$ cat config.mk
export PLATFORM = ihp-sg13g2
export DESIGN_NAME = divide_sequencer
export DESIGN_NICKNAME = d
export VERILOG_FILES = /design/src/rtl/divide_sequencer_pkg.sv /design/src/rtl/divide_sequencer_cond_negate.sv /design/src/rtl/divide_sequencer.sv
export SDC_FILE = /design/constraint.sdc
export NUM_CORES = 1
export LEC_CHECK = 0
export BUFFER_PORTS_ARGS = -buffer_cell sg13g2_buf_1
export CORE_UTILIZATION = 25
export DETAILED_ROUTE_END_ITERATION = 6
export PLACE_DENSITY = 0.51
export SLEW_MARGIN = 10
export SYNTH_ARGS = -nofsm -noshare
export SYNTH_HDL_FRONTEND = slang
export SYNTH_HIERARCHICAL = 1
export SYNTH_SLANG_ARGS = --single-unit
$ cat constraint.sdc
create_clock -name i_clock -period 1.82 [get_ports i_clock]
set_input_delay 0.364 -clock i_clock [delete_from_list [all_inputs] [get_ports i_clock]]
set_output_delay 0.364 -clock i_clock [all_outputs]
set_load 0.05 [all_outputs]
$ cat src/rtl/divide_sequencer_pkg.sv
// Shared definitions for the divide sequencer: FSM state encoding and the
// end-to-end latency constant used by anything that has to time a result.
package divide_sequencer_pkg;

  // Two-bit binary encoding of the sequencer states.
  typedef enum logic [1:0] {
    ST_IDLE = 2'd0,
    ST_LOAD = 2'd1,
    ST_WAIT = 2'd2,
    ST_DONE = 2'd3
  } seq_state_t;

  // Default operand width and the matching accept-to-o_valid latency.
  localparam int DEFAULT_N   = 8;
  localparam int DIV_LATENCY = DEFAULT_N + 2;

  // Accept-to-o_valid latency for an arbitrary width: one LOAD cycle, N divider
  // cycles, and one cycle to register the result.
  function automatic int div_latency(input int n);
    return n + 2;
  endfunction

endpackage : divide_sequencer_pkg

$ cat src/rtl/divide_sequencer_cond_negate.sv
// N-bit two's-complement conditional negation. Used for operand magnitudes on
// the way into the divider and for re-applying signs on the way out.
module cond_negate
  import divide_sequencer_pkg::*;
#(
  parameter int N = DEFAULT_N
) (
  input  logic         i_neg,
  input  logic [N-1:0] i_value,
  output logic [N-1:0] o_value
);

  // Negating the most-negative value wraps back to itself, which is exactly
  // what both the magnitude path (read as unsigned) and the overflow result need.
  assign o_value = i_neg ? (-i_value) : i_value;

endmodule : cond_negate

$ cat src/rtl/divide_sequencer.sv
// Request/response wrapper around the N-cycle shift-subtract divider. Converts
// signed operands to magnitudes, owns the divider start/finished handshake,
// short-circuits divide-by-zero, and re-applies signs to the results.
module divide_sequencer
  import divide_sequencer_pkg::*;
#(
  parameter int N = DEFAULT_N
) (
  input  logic         i_clock,
  input  logic         i_reset,
  // upstream request
  input  logic         i_valid,
  output logic         o_ready,
  input  logic         i_signed,
  input  logic [N-1:0] i_dividend,
  input  logic [N-1:0] i_divisor,
  // downstream response
  output logic         o_valid,
  input  logic         i_ready,
  output logic [N-1:0] o_quotient,
  output logic [N-1:0] o_remainder,
  output logic         o_undefined,
  output logic         o_overflow,
  // divider side
  output logic         o_div_reset,
  output logic         o_div_start,
  output logic [N-1:0] o_div_dividend,
  output logic [N-1:0] o_div_divisor,
  input  logic         i_div_finished,
  input  logic [N-1:0] i_div_quotient,
  input  logic [N-1:0] i_div_remainder
);

  localparam logic [N-1:0] MOST_NEG = {1'b1, {(N-1){1'b0}}};
  localparam logic [N-1:0] ALL_ONES = {N{1'b1}};

  seq_state_t   r_state;
  seq_state_t   w_next;

  // Latched operand information for the operation in flight.
  logic         r_sa;
  logic         r_sb;
  logic         r_ovf_pending;
  logic [N-1:0] r_mag_a;
  logic [N-1:0] r_mag_b;

  // Registered results presented while in DONE.
  logic [N-1:0] r_quotient;
  logic [N-1:0] r_remainder;
  logic         r_undefined;
  logic         r_overflow;

  logic         w_accept;
  logic         w_div_zero;
  logic         w_sa;
  logic         w_sb;
  logic         w_finish;
  logic [N-1:0] w_mag_a;
  logic [N-1:0] w_mag_b;
  logic [N-1:0] w_quotient;
  logic [N-1:0] w_remainder;

  assign w_accept   = o_ready & i_valid;
  assign w_div_zero = (i_divisor == '0);
  assign w_sa       = i_signed & i_dividend[N-1];
  assign w_sb       = i_signed & i_divisor[N-1];
  assign w_finish   = (r_state == ST_WAIT) & i_div_finished;

  // Operand magnitudes; the most-negative value maps to 2^(N-1) read unsigned.
  cond_negate #(.N(N)) u_neg_dividend (
    .i_neg   (w_sa),
    .i_value (i_dividend),
    .o_value (w_mag_a)
  );

  cond_negate #(.N(N)) u_neg_divisor (
    .i_neg   (w_sb),
    .i_value (i_divisor),
    .o_value (w_mag_b)
  );

  // Quotient is negative when the operand signs differ (truncating division).
  cond_negate #(.N(N)) u_neg_quotient (
    .i_neg   (r_sa ^ r_sb),
    .i_value (i_div_quotient),
    .o_value (w_quotient)
  );

  // Remainder takes the sign of the dividend.
  cond_negate #(.N(N)) u_neg_remainder (
    .i_neg   (r_sa),
    .i_value (i_div_remainder),
    .o_value (w_remainder)
  );

  // State register; any reset abandons the operation in flight.
  always_ff @(posedge i_clock) begin
    // NOTE: state and data registers use non-blocking assignments so every
    // flop samples the pre-edge values, regardless of block ordering.
    if (!i_reset) begin
      r_state <= ST_IDLE;
    end else begin
      r_state <= w_next;
    end
  end

  // Next-state decode.
  always_comb begin
    // NOTE: default first so no path through the case leaves w_next unassigned,
    // which would otherwise infer a latch.
    w_next = r_state;
    case (r_state)
      ST_IDLE: begin
        if (w_accept) begin
          w_next = w_div_zero ? ST_DONE : ST_LOAD;
        end
      end
      ST_LOAD: w_next = ST_WAIT;
      ST_WAIT: begin
        if (i_div_finished) begin
          w_next = ST_DONE;
        end
      end
      ST_DONE: begin
        if (i_ready) begin
          w_next = ST_IDLE;
        end
      end
      default: w_next = ST_IDLE;
    endcase
  end

  // Operand capture on accept; held through LOAD, WAIT and DONE so the divider
  // sees a constant divisor while it re-samples it every clock.
  always_ff @(posedge i_clock) begin
    if (!i_reset) begin
      r_sa          <= 1'b0;
      r_sb          <= 1'b0;
      r_ovf_pending <= 1'b0;
      r_mag_a       <= '0;
      r_mag_b       <= '0;
    end else if (w_accept) begin
      r_sa          <= w_sa;
      r_sb          <= w_sb;
      r_ovf_pending <= i_signed & (i_dividend == MOST_NEG) & (i_divisor == ALL_ONES);
      r_mag_a       <= w_mag_a;
      r_mag_b       <= w_mag_b;
    end
  end

  // Result capture: divide-by-zero fills in directly on accept, otherwise the
  // sign-corrected divider outputs are taken in the finished cycle.
  always_ff @(posedge i_clock) begin
    if (!i_reset) begin
      r_quotient  <= '0;
      r_remainder <= '0;
      r_undefined <= 1'b0;
      r_overflow  <= 1'b0;
    end else if (w_accept && w_div_zero) begin
      r_quotient  <= ALL_ONES;
      r_remainder <= i_dividend;
      r_undefined <= 1'b1;
      r_overflow  <= 1'b0;
    end else if (w_finish) begin
      r_quotient  <= w_quotient;
      r_remainder <= w_remainder;
      r_undefined <= 1'b0;
      r_overflow  <= r_ovf_pending;
    end
  end

  assign o_ready        = (r_state == ST_IDLE) & i_reset;
  assign o_valid        = (r_state == ST_DONE);
  assign o_quotient     = r_quotient;
  assign o_remainder    = r_remainder;
  assign o_undefined    = r_undefined;
  assign o_overflow     = r_overflow;

  assign o_div_reset    = ~i_reset;
  assign o_div_start    = (r_state == ST_LOAD);
  assign o_div_dividend = r_mag_a;
  assign o_div_divisor  = r_mag_b;

endmodule : divide_sequencer

==> flow_summary.toml, run 1 <==
[run_status]
status = "finished, final reports clean"

[synth]
synth_top_area_share_pct = 45.25
yosys_register_bits = 39
synthFlopType = "dfrbpq_1"
synth_warnings = 7
synth_area_leaders = "dfrbpq_1 45%, xnor2_1 9.6%, o21ai_1 9.2%, nand2_1 7.9%, a21oi_1 3.2%"
seq_area_frac_synth_pct = 45.25
synth.distinct_cells = 32
synth_area_um2 = 4222
netlist_top_cells_count = "46 x nand2_1, 43 x o21ai_1, 39 x dfrbpq_1, 28 x xnor2_1, 15 x a21oi_1"
syn_area_per_cell_um2 = 15.64
yosysMostFrequentCell = "nand2_1"
synth_top_cell_by_area = "dfrbpq_1"
synthCells = 270

[setup_path]
r2r-start = "r_state[1]"
crit_slowest_cell = "buf_1"
critical_path.top_delay_family = "buffers and inverters"
reg2reg_depth = 6
crit_path_end = "o_div_reset"
crit_start = "i_reset"
endpoint_kind = "output port"
cp.depth = 4
rr_endpoint = "o_div_divisor[5]"
rrSetupSlack_ps = 640
path_max_fanout = 7
worstPathCellList = "buf_1 > buf_1 > inv_1 > buf_1"
slowest_delay_ps = 210
cpMostUsedCell = "buf_1"
arrival_ps = 1020
crit_buf_inv = 4
crit_type = "in -> out"
required_ps = 1460
worstSetupStartpointType = "primary input"

[clock_network]
postCtsSetupBuffers = 0
cts_max_level = 3
numCtsBuffers = 9
cts_hold_buf = 0
cts_buffer_depth = 2
root_buffer = "buf_4"
clock-sinks = 39
cts_tree = "built"
postCtsResizedCells = 0
path_clk_slew_ps = 40
clk_latency_ps = 230

[final_layout]
layout.nets = 431
fillerInstances = 1166
final_layout_size_suffix_gt1_share_pct = 5.867
final_cell_area_um2 = 5104
multiInputGateArea_um2 = 2045
antenna_cells = 0
register_area_um2 = 1911
area_growth_pct = 20.89

[routing]
viasPerCell = 5.097
vias = 1998
wire_per_inst_um = 23.92
drt_iter0_drc = 115
wl_um = 9377
dr.pass1.iters = 4
antenna_left = 0
drc = 0

[pwr]
switching_share_pct = 22.41
power_leakage_uw = 0.7278
comb_power_share_pct = 16.0
p_int_uw = 1503
p_seq_share_pct = 64.4
ir_worst_vdd_mv = 2.558
p_per_area_nw_per_um2 = 379.7
switchingPower_uw = 434.3
p_clk_share_pct = 19.6

[die]
fp.coreArea_um2 = 16660
initial_core_util_pct = 25.35
io_pins = 76
tapCellCount = 0
die_area_um2 = 27210
die_h_um = 165.0
die_w_um = 165.0
rows = 34

[timing]
setup_viol_count_final = 0
worst_slew_pin_slew_ps = 358.9
max_freq_ghz = 0.7209
drv_fanout = 0
min_period_ps = 1387
holdWs_ps = 288.3
finClkSkew_ps = 4.656
rsz0062_at_grt = "no"
slew_headroom_pct = 85.69
period_share_pct = 76.22
hold_viol = 0
slew_viol_final = 0
fin_setup_tns_ps = 0

[grt]
grt_overflow = 0
grt_pass1_wl_um = 14060
grtUsageTotal_pct = 4.795
antenna_found_initial = 0
grt_start_max_net_pins = 9
grt_pass1_vias = 2099

[place]
placed_cell_area_um2 = 4968
finalWeightedCongestion = 0.4831
port-buffer-count = 75
hpwlAfterDp_um = 7916

[flow_run]
max_cap_violations = 0

[min_path]
hold_class = "reg -> reg"
==> layer usage <==
layer   global-route usage, %  routed length [um]  part of all wire (%)  vias up
Metal1                      -                   -                     -     1151
Metal2                  11.98                5290                    56      825
Metal3                  7.653                4008                    43       22
Metal5                      0                   0                     0        -
Metal4                      0                  78                  0.83        0
==> registers in the layout, indices dropped and copies added, names as in the netlist <==
| signal | count |
|---|---|
| o_div_divisor | 8 |
| r_state | 2 |
| r_ovf_pending | 1 |
| o_quotient | 8 |
| r_sa | 1 |
| o_div_dividend | 8 |
| r_sb | 1 |
| o_overflow | 1 |
| o_remainder | 8 |
| o_undefined | 1 |
==> power groups by stage <==
stage	combinational [uW]	sequential (uW)	clock, uW
floorplan	141	1340	0
global placement	315	1260	0
detailed placement	315	1260	0
CTS	316	1250	398
global route	343	1250	434
finish	311	1250	380
==> worst min-delay path by stage <==
stage,start,slack (ps),depth (start not counted),end
2_1_floorplan,r_ovf_pending,280,2,r_ovf_pending
3_3_place_gp,o_quotient[0],280,2,o_quotient[0]
3_5_place_dp,o_quotient[5],280,2,o_quotient[5]
4_1_cts,o_quotient[5],290,2,o_quotient[5]
5_1_grt,o_div_dividend[4],310,2,o_div_dividend[4]
6_report,o_quotient[1],290,2,o_quotient[1]
==> cell usage in the layout (no fill, tap or decap) <==
cell type  instances
nor2_1             7
nand3_1            5
or3_1              4
a221oi_1           1
xor2_1             1
nor3_1             8
buf_4              9
nor4_2             2
nand2_1           46
a22oi_1            5
and2_1             8
and4_1             1
buf_2              2
xnor2_1           28
a21oi_1           15
or2_1              4
tiehi             39
nor4_1             1
or4_2              4
nand2b_1           1
or2_2              4
dfrbpq_1          39
or4_1              1
and3_1             2
o21ai_1           43
mux2_1             4
nand4_1            3
nor2_2             2
nand3b_1           1
buf_1             89
inv_1             13
==> tightest hold or removal path, delay by kind of cell, from the launching register on <==
family | cells | cell delay (ps)
DFF | 1 | 180
buffers and inverters | 1 | 30
AOI/OAI and AO/OA | 1 | 50
==> final cells by class <==
class	count	share of cell area, %
multi-input cells	201	40.06
repair buffers	91	13.01
inverters	12	1.280
tie cells	39	5.546
clock inverters	1	0.1066
clock buffers	9	2.560
flip-flops and latches	39	37.43
==> per-stage QoR <==
stage / setup WS, ps / cells / total power, uW / util, %
after floorplan: 653.0 / 308 / 1482 / -
after global placement: 405.7 / 382 / 1576 / 29.83
after detailed placement: 374.7 / 382 / 1577 / 29.83
final: 432.8 / 392 / 1938 / 30.64
after CTS: 393.6 / 392 / 1962 / 30.64
after global routing: 327.0 / 392 / 2028 / 30.64
==> kinds of logic (layout without fill, tap and decap cells) <==
| logic type | after synthesis | after routing | share of synthesized area (%) |
|---|---|---|---|
| AND/OR/NAND/NOR | 104 | 104 | 22.65 |
| XOR/XNOR | 29 | 29 | 9.970 |
| multiplexers | 4 | 4 | 1.719 |
| other | 1 | 39 | 0.1719 |
| AO/OA/AOI/OAI | 64 | 64 | 14.09 |
| buffers and inverters | 29 | 113 | 6.146 |
| flip-flops | 39 | 39 | 45.25 |
(Power assumes the default switching activity.)
==> inputs of run 2 (changes only) <==
--- a/config.mk
+++ b/config.mk
@@ -5,10 +5,11 @@
 export SDC_FILE = /design/constraint.sdc
 export NUM_CORES = 1
 export LEC_CHECK = 0
+export ABC_AREA = 1
 export BUFFER_PORTS_ARGS = -buffer_cell sg13g2_buf_1
 export CORE_UTILIZATION = 25
 export DETAILED_ROUTE_END_ITERATION = 6
-export PLACE_DENSITY = 0.51
+export PLACE_DENSITY = 0.5
 export SLEW_MARGIN = 10
 export SYNTH_ARGS = -nofsm -noshare
 export SYNTH_HDL_FRONTEND = slang
==> constraint.sdc (replaced) <==
create_clock -name i_clock -period 1.3 [get_ports i_clock]
set_input_delay 0.26 -clock i_clock [delete_from_list [all_inputs] [get_ports i_clock]]
set_output_delay 0.26 -clock i_clock [all_outputs]
set_load 0.05 [all_outputs]
==> flow_summary.toml, run 2 <==
[run_status]
status = "finished, final reports clean"

[routing]
wire_per_inst_um = 21.39
viasPerCell = 4.918
antenna_left = 0
drt_iter0_drc = 80
drc = 0
wl_um = 10370
dr.pass1.iters = 4
vias = 2385

[place]
finalWeightedCongestion = 0.4939
port-buffer-count = 75
hpwlAfterDp_um = 8749

[timing]
period_share_pct = 84.71
fin_setup_tns_ps = 0
slew_viol_final = 0
setup_viol_count_final = 0
hold_viol = 0
holdWs_ps = 272.8
worst_slew_pin_slew_ps = 245.6
min_period_ps = 1101
finClkSkew_ps = 2.904
drv_fanout = 0
max_freq_ghz = 0.9081
rsz0062_at_grt = "no"
slew_headroom_pct = 90.20

[grt]
grt-busiest-layer = "Metal2"
grtUsageTotal_pct = 5.037
use_metal4_pct = 0
grt_start_max_net_pins = 9
grt_pass1_wl_um = 16120
antenna_found_initial = 0
grt_overflow = 0
use_metal3_pct = 8.055
grt_pass1_vias = 2570
grtUsagemetal2_pct = 12.57

[synth]
synthFlopType = "dfrbpq_1"
synth_xor_area_share_pct = 6.685
synth-compound-area-share_pct = 8.595
synth_mux_area_share_pct = 0
yosys_register_bits = 39
synth_area_leaders = "dfrbpq_1 42%, nor2_1 8.1%, nand3_1 7.4%, inv_1 7.2%, o21ai_1 6.6%"
synth.distinct_cells = 23
synth_area_um2 = 4560
synth_warnings = 7
synth_top_area_share_pct = 41.90
netlist_top_cells_count = "60 x inv_1, 51 x nor2_1, 39 x dfrbpq_1, 37 x nand3_1, 36 x nand2_1"
synth_top_cell_by_area = "dfrbpq_1"
synth_simple_gate_area_share_pct = 31.48
syn_area_per_cell_um2 = 12.99
synthCells = 351
yosysMostFrequentCell = "inv_1"
seq_area_frac_synth_pct = 41.90
synth_comb_area_leader = "simple AND/OR/NAND/NOR gates"

[setup_path]
rrSetupSlack_ps = 200
path_max_fanout = 8
arrival_ps = 1200
endpoint_kind = "flip-flop"
crit_type = "reg -> reg"
rr_endpoint = "r_ovf_pending"
worstSetupStartpointType = "flip-flop"
required_ps = 1400
reg2reg_depth = 6
r2r-start = "r_state[1]"

[pwr]
p_per_area_nw_per_um2 = 514.0
power_leakage_uw = 0.7618
ir_worst_vdd_mv = 5.658

[clock_network]
root_buffer = "buf_4"
cts_buffer_depth = 2
cts_hold_buf = 0
postCtsResizedCells = 0
path_clk_slew_ps = 40
clk_latency_ps = 230
clock-sinks = 39
postCtsSetupBuffers = 0
cts_max_level = 3
cts_tree = "built"
numCtsBuffers = 9

[die]
fp.coreArea_um2 = 17780
die_h_um = 170.1
initial_core_util_pct = 25.64
rows = 35
die_w_um = 170.1
tapCellCount = 0
io_pins = 76
die_area_um2 = 28920

[final_layout]
layout.nets = 524
final_common_cell = "buf_1"
antenna_cells = 0
final_cell_mix = "93 x buf_1, 61 x inv_1, 51 x nor2_1"
final_layout_size_suffix_gt1_share_pct = 8.247
area_growth_pct = 22.96

[min_path]
holdPathStages = 4
min_to = "r_state[0]"
min_from = "i_ready"
hold_class = "in -> reg"

[flow_run]
max_cap_violations = 0
==> run 2: cells by family (layout without fill, tap and decap cells) <==
kind of cell,Yosys count,after routing
and+or+nand+nor,167,167
buffers and inverters,80,176
AOI/OAI and AO/OA,43,43
DFF,39,39
xor gates and xnor gates,21,21
other,1,39
==> run 2: worst max path at each step <==
| stage | from | end | slack [ps] | cells past startpoint |
|---|---|---|---|---|
| 6_report | r_state[1] | r_ovf_pending | 200 | 6 |
| 5_1_grt | r_state[0] | r_ovf_pending | 50 | 6 |
| 2_1_floorplan | i_reset | o_remainder[1] | 280 | 9 |
| 3_3_place_gp | i_divisor[7] | o_remainder[7] | 130 | 8 |
| 4_1_cts | r_state[0] | r_ovf_pending | 180 | 6 |
| 3_5_place_dp | i_divisor[2] | o_quotient[4] | 130 | 9 |
==> run 2: worst max-delay path, stage by stage (launching register included) <==
cell      delay, ps
dfrbpq_1        210
nor2_2          100
nand3_1         130
buf_1           180
nor2_1          120
nand4_1         130
a21oi_1         100
==> run 2: report_power, final <==
group | total, uW | internal, uW | switching [uW]
logic | 565 | 168 | 397
clock network | 541 | 256 | 284
registers | 1780 | 1740 | 31.7
==> run 2: layer usage <==
layer / wire [um] / vias up
Metal5: 0 / -
Metal4: 5 / 0
Metal3: 4658 / 4
Metal2: 5709 / 1018
Metal1: - / 1363
==> run 2: cell type report <==
| class | instances | area, um^2 |
|---|---|---|
| fill | 1277 | 12170 |
| multi-input combinational | 231 | 2132 |
| sequential | 39 | 1911 |
| timing repair buffer | 101 | 782.0 |
| inverter | 65 | 362.9 |
| tie | 39 | 283.0 |
| clock buffer | 9 | 130.6 |
| clock inverter | 1 | 5.443 |
==> run 2: per-stage QoR <==
step	cell area [um^2]	utilization, %	instances	setup WS [ps]	power [uW]
2_1_floorplan	4835	-	389	275.5	2184
3_3_place_gp	5470	30.77	475	134.0	2367
3_5_place_dp	5470	30.77	475	134.8	2372
4_1_cts	5607	31.53	485	181.0	2927
5_1_grt	5607	31.53	485	54.53	3042
6_report	5607	31.53	485	198.8	2882
==> inputs of run 3 (changes only) <==
--- a/config.mk
+++ b/config.mk
@@ -5,11 +5,11 @@
 export SDC_FILE = /design/constraint.sdc
 export NUM_CORES = 1
 export LEC_CHECK = 0
-export ABC_AREA = 1
+export ABC_AREA = 0
 export BUFFER_PORTS_ARGS = -buffer_cell sg13g2_buf_1
 export CORE_UTILIZATION = 25
 export DETAILED_ROUTE_END_ITERATION = 6
-export PLACE_DENSITY = 0.5
+export PLACE_DENSITY = 0.51
 export SLEW_MARGIN = 10
 export SYNTH_ARGS = -nofsm -noshare
 export SYNTH_HDL_FRONTEND = slang
==> constraint.sdc (replaced) <==
create_clock -name i_clock -period 1.1 [get_ports i_clock]
set_input_delay 0.22 -clock i_clock [delete_from_list [all_inputs] [get_ports i_clock]]
set_output_delay 0.22 -clock i_clock [all_outputs]
set_load 0.05 [all_outputs]
==> flow_summary.toml, run 3 (synthesis gave the netlist of run 1 again) <==
[pwr]
power_leakage_uw = 0.7082
p_per_area_nw_per_um2 = 596.2
ir_worst_vdd_mv = 9.088
total_power_uw = 3275

[setup_path]
worstPathCellList = "nor2_2 > and2_1 > buf_8"
critical_path.top_delay_family = "simple AND/OR/NAND/NOR gates"
crit_type = "reg -> out"
worstSetupStartpointType = "flip-flop"
slowest_delay_ps = 210
endpoint_kind = "output port"
crit_buf_inv = 1
required_ps = 880
rrSetupSlack_ps = 120
crit_slowest_cell = "dfrbpq_2"
arrival_ps = 780
path_max_fanout = 6

[clock_network]
cts_max_level = 3
path_clk_slew_ps = 40
root_buffer = "buf_4"
cts_tree = "built"
clock-sinks = 39
cts_buffer_depth = 2
clk_latency_ps = 220
numCtsBuffers = 9
cts_hold_buf = 0

[grt]
use_metal3_pct = 7.718
antenna_found_initial = 0
grt-busiest-layer = "Metal2"
grt_pass1_vias = 2265
use_metal4_pct = 0
grtUsagemetal2_pct = 12.77
grt_overflow = 0
grtUsageTotal_pct = 4.987
grt_pass1_wl_um = 14820
grt_start_max_net_pins = 9

[final_layout]
final_common_cell = "buf_1"
area_growth_pct = 30.08
register_area_um2 = 1912
fillerInstances = 1167
final_layout_size_suffix_gt1_share_pct = 8.565
antenna_cells = 0
multiInputGateArea_um2 = 2045
finish.utilization_pct = 32.97
layout.nets = 471
final_cell_mix = "116 x buf_1, 46 x nand2_1, 43 x o21ai_1"

[routing]
drt_iter0_drc = 85
wire_per_inst_um = 22.53
wl_um = 9732
vias = 2145
drc = 0
dr.pass1.iters = 4
viasPerCell = 4.965
antenna_left = 0

[die]
io_pins = 76
rows = 34
fp.coreArea_um2 = 16660
initial_core_util_pct = 25.35
die_h_um = 165.0
die_w_um = 165.0
die_area_um2 = 27210
tapCellCount = 0

[flow_run]
max_cap_violations = 0

[timing]
hold_viol = 0
worst_slew_pin_slew_ps = 238.5
finClkSkew_ps = 2.404
holdWs_ps = 203.2
slew_viol_final = 0
drv_fanout = 0
setup_viol_count_final = 0
period_share_pct = 90.87
rsz0062_at_grt = "no"
max_freq_ghz = 1.000
min_period_ps = 999.5
slew_headroom_pct = 90.49

[place]
finalWeightedCongestion = 0.4834
port-buffer-count = 75
hpwlAfterDp_um = 8130

[run_status]
status = "finished, final reports clean"

[min_path]
hold_class = "in -> reg"
-- run 3: per-layer routing --
layer   vias up  wire (um)
Metal1     1237          -
Metal5        -          0
Metal2      896       5502
Metal3       12       4162
Metal4        0         67
-- run 3: report_power, final --
group | switching, uW | internal [uW]
sequential | 27.3 | 2030
clock | 336 | 303
combinational | 380 | 194
-- run 3: timing repair --
item / in CTS / in global routing
setup endpoints to repair: 1 / 11
setup buffers: 0 / 2
pin swaps: 0 / 1
resized for setup: 1 / 4
-- run 3: final timing paths --
| check | start | to | depth (start not counted) |
|---|---|---|---|
| worst max register to register | r_state[0] | o_remainder[4] | 5 |
| worst min-delay path | i_valid | r_state[0] | 3 |
| worst min register to register | o_quotient[1] | o_quotient[1] | 2 |
| worst max-delay path | r_state[0] | o_ready | 3 |
-- run 3: worst register-to-register path, stage by stage, from the launching register on --
cell and delay (ps):
dfrbpq_2 210, nor2_2 120, and4_1 240, buf_2 120, a22oi_1 70, a21oi_1 80
-- run 3: area by class of cell --
cell class | instances | share of cell area (%)
inverter | 12 | 1.189
tie | 39 | 5.154
timing repair buffer | 131 | 19.13
multi-input combinational | 201 | 37.23
sequential | 39 | 34.82
clock inverter | 1 | 0.09911
clock buffer | 9 | 2.379
-- run 3: stage by stage --
stage / instances / setup slack, ps / area, um^2 / setup TNS (ps)
after detailed placement: 420 / -39.56 / 5333 / -312.6
after CTS: 430 / 25.19 / 5470 / 0
after global placement: 420 / -40.99 / 5333 / -268.1
after floorplan: 308 / 119.5 / 4498 / 0
after global routing: 432 / 26.59 / 5492 / 0
final: 432 / 100.5 / 5492 / 0
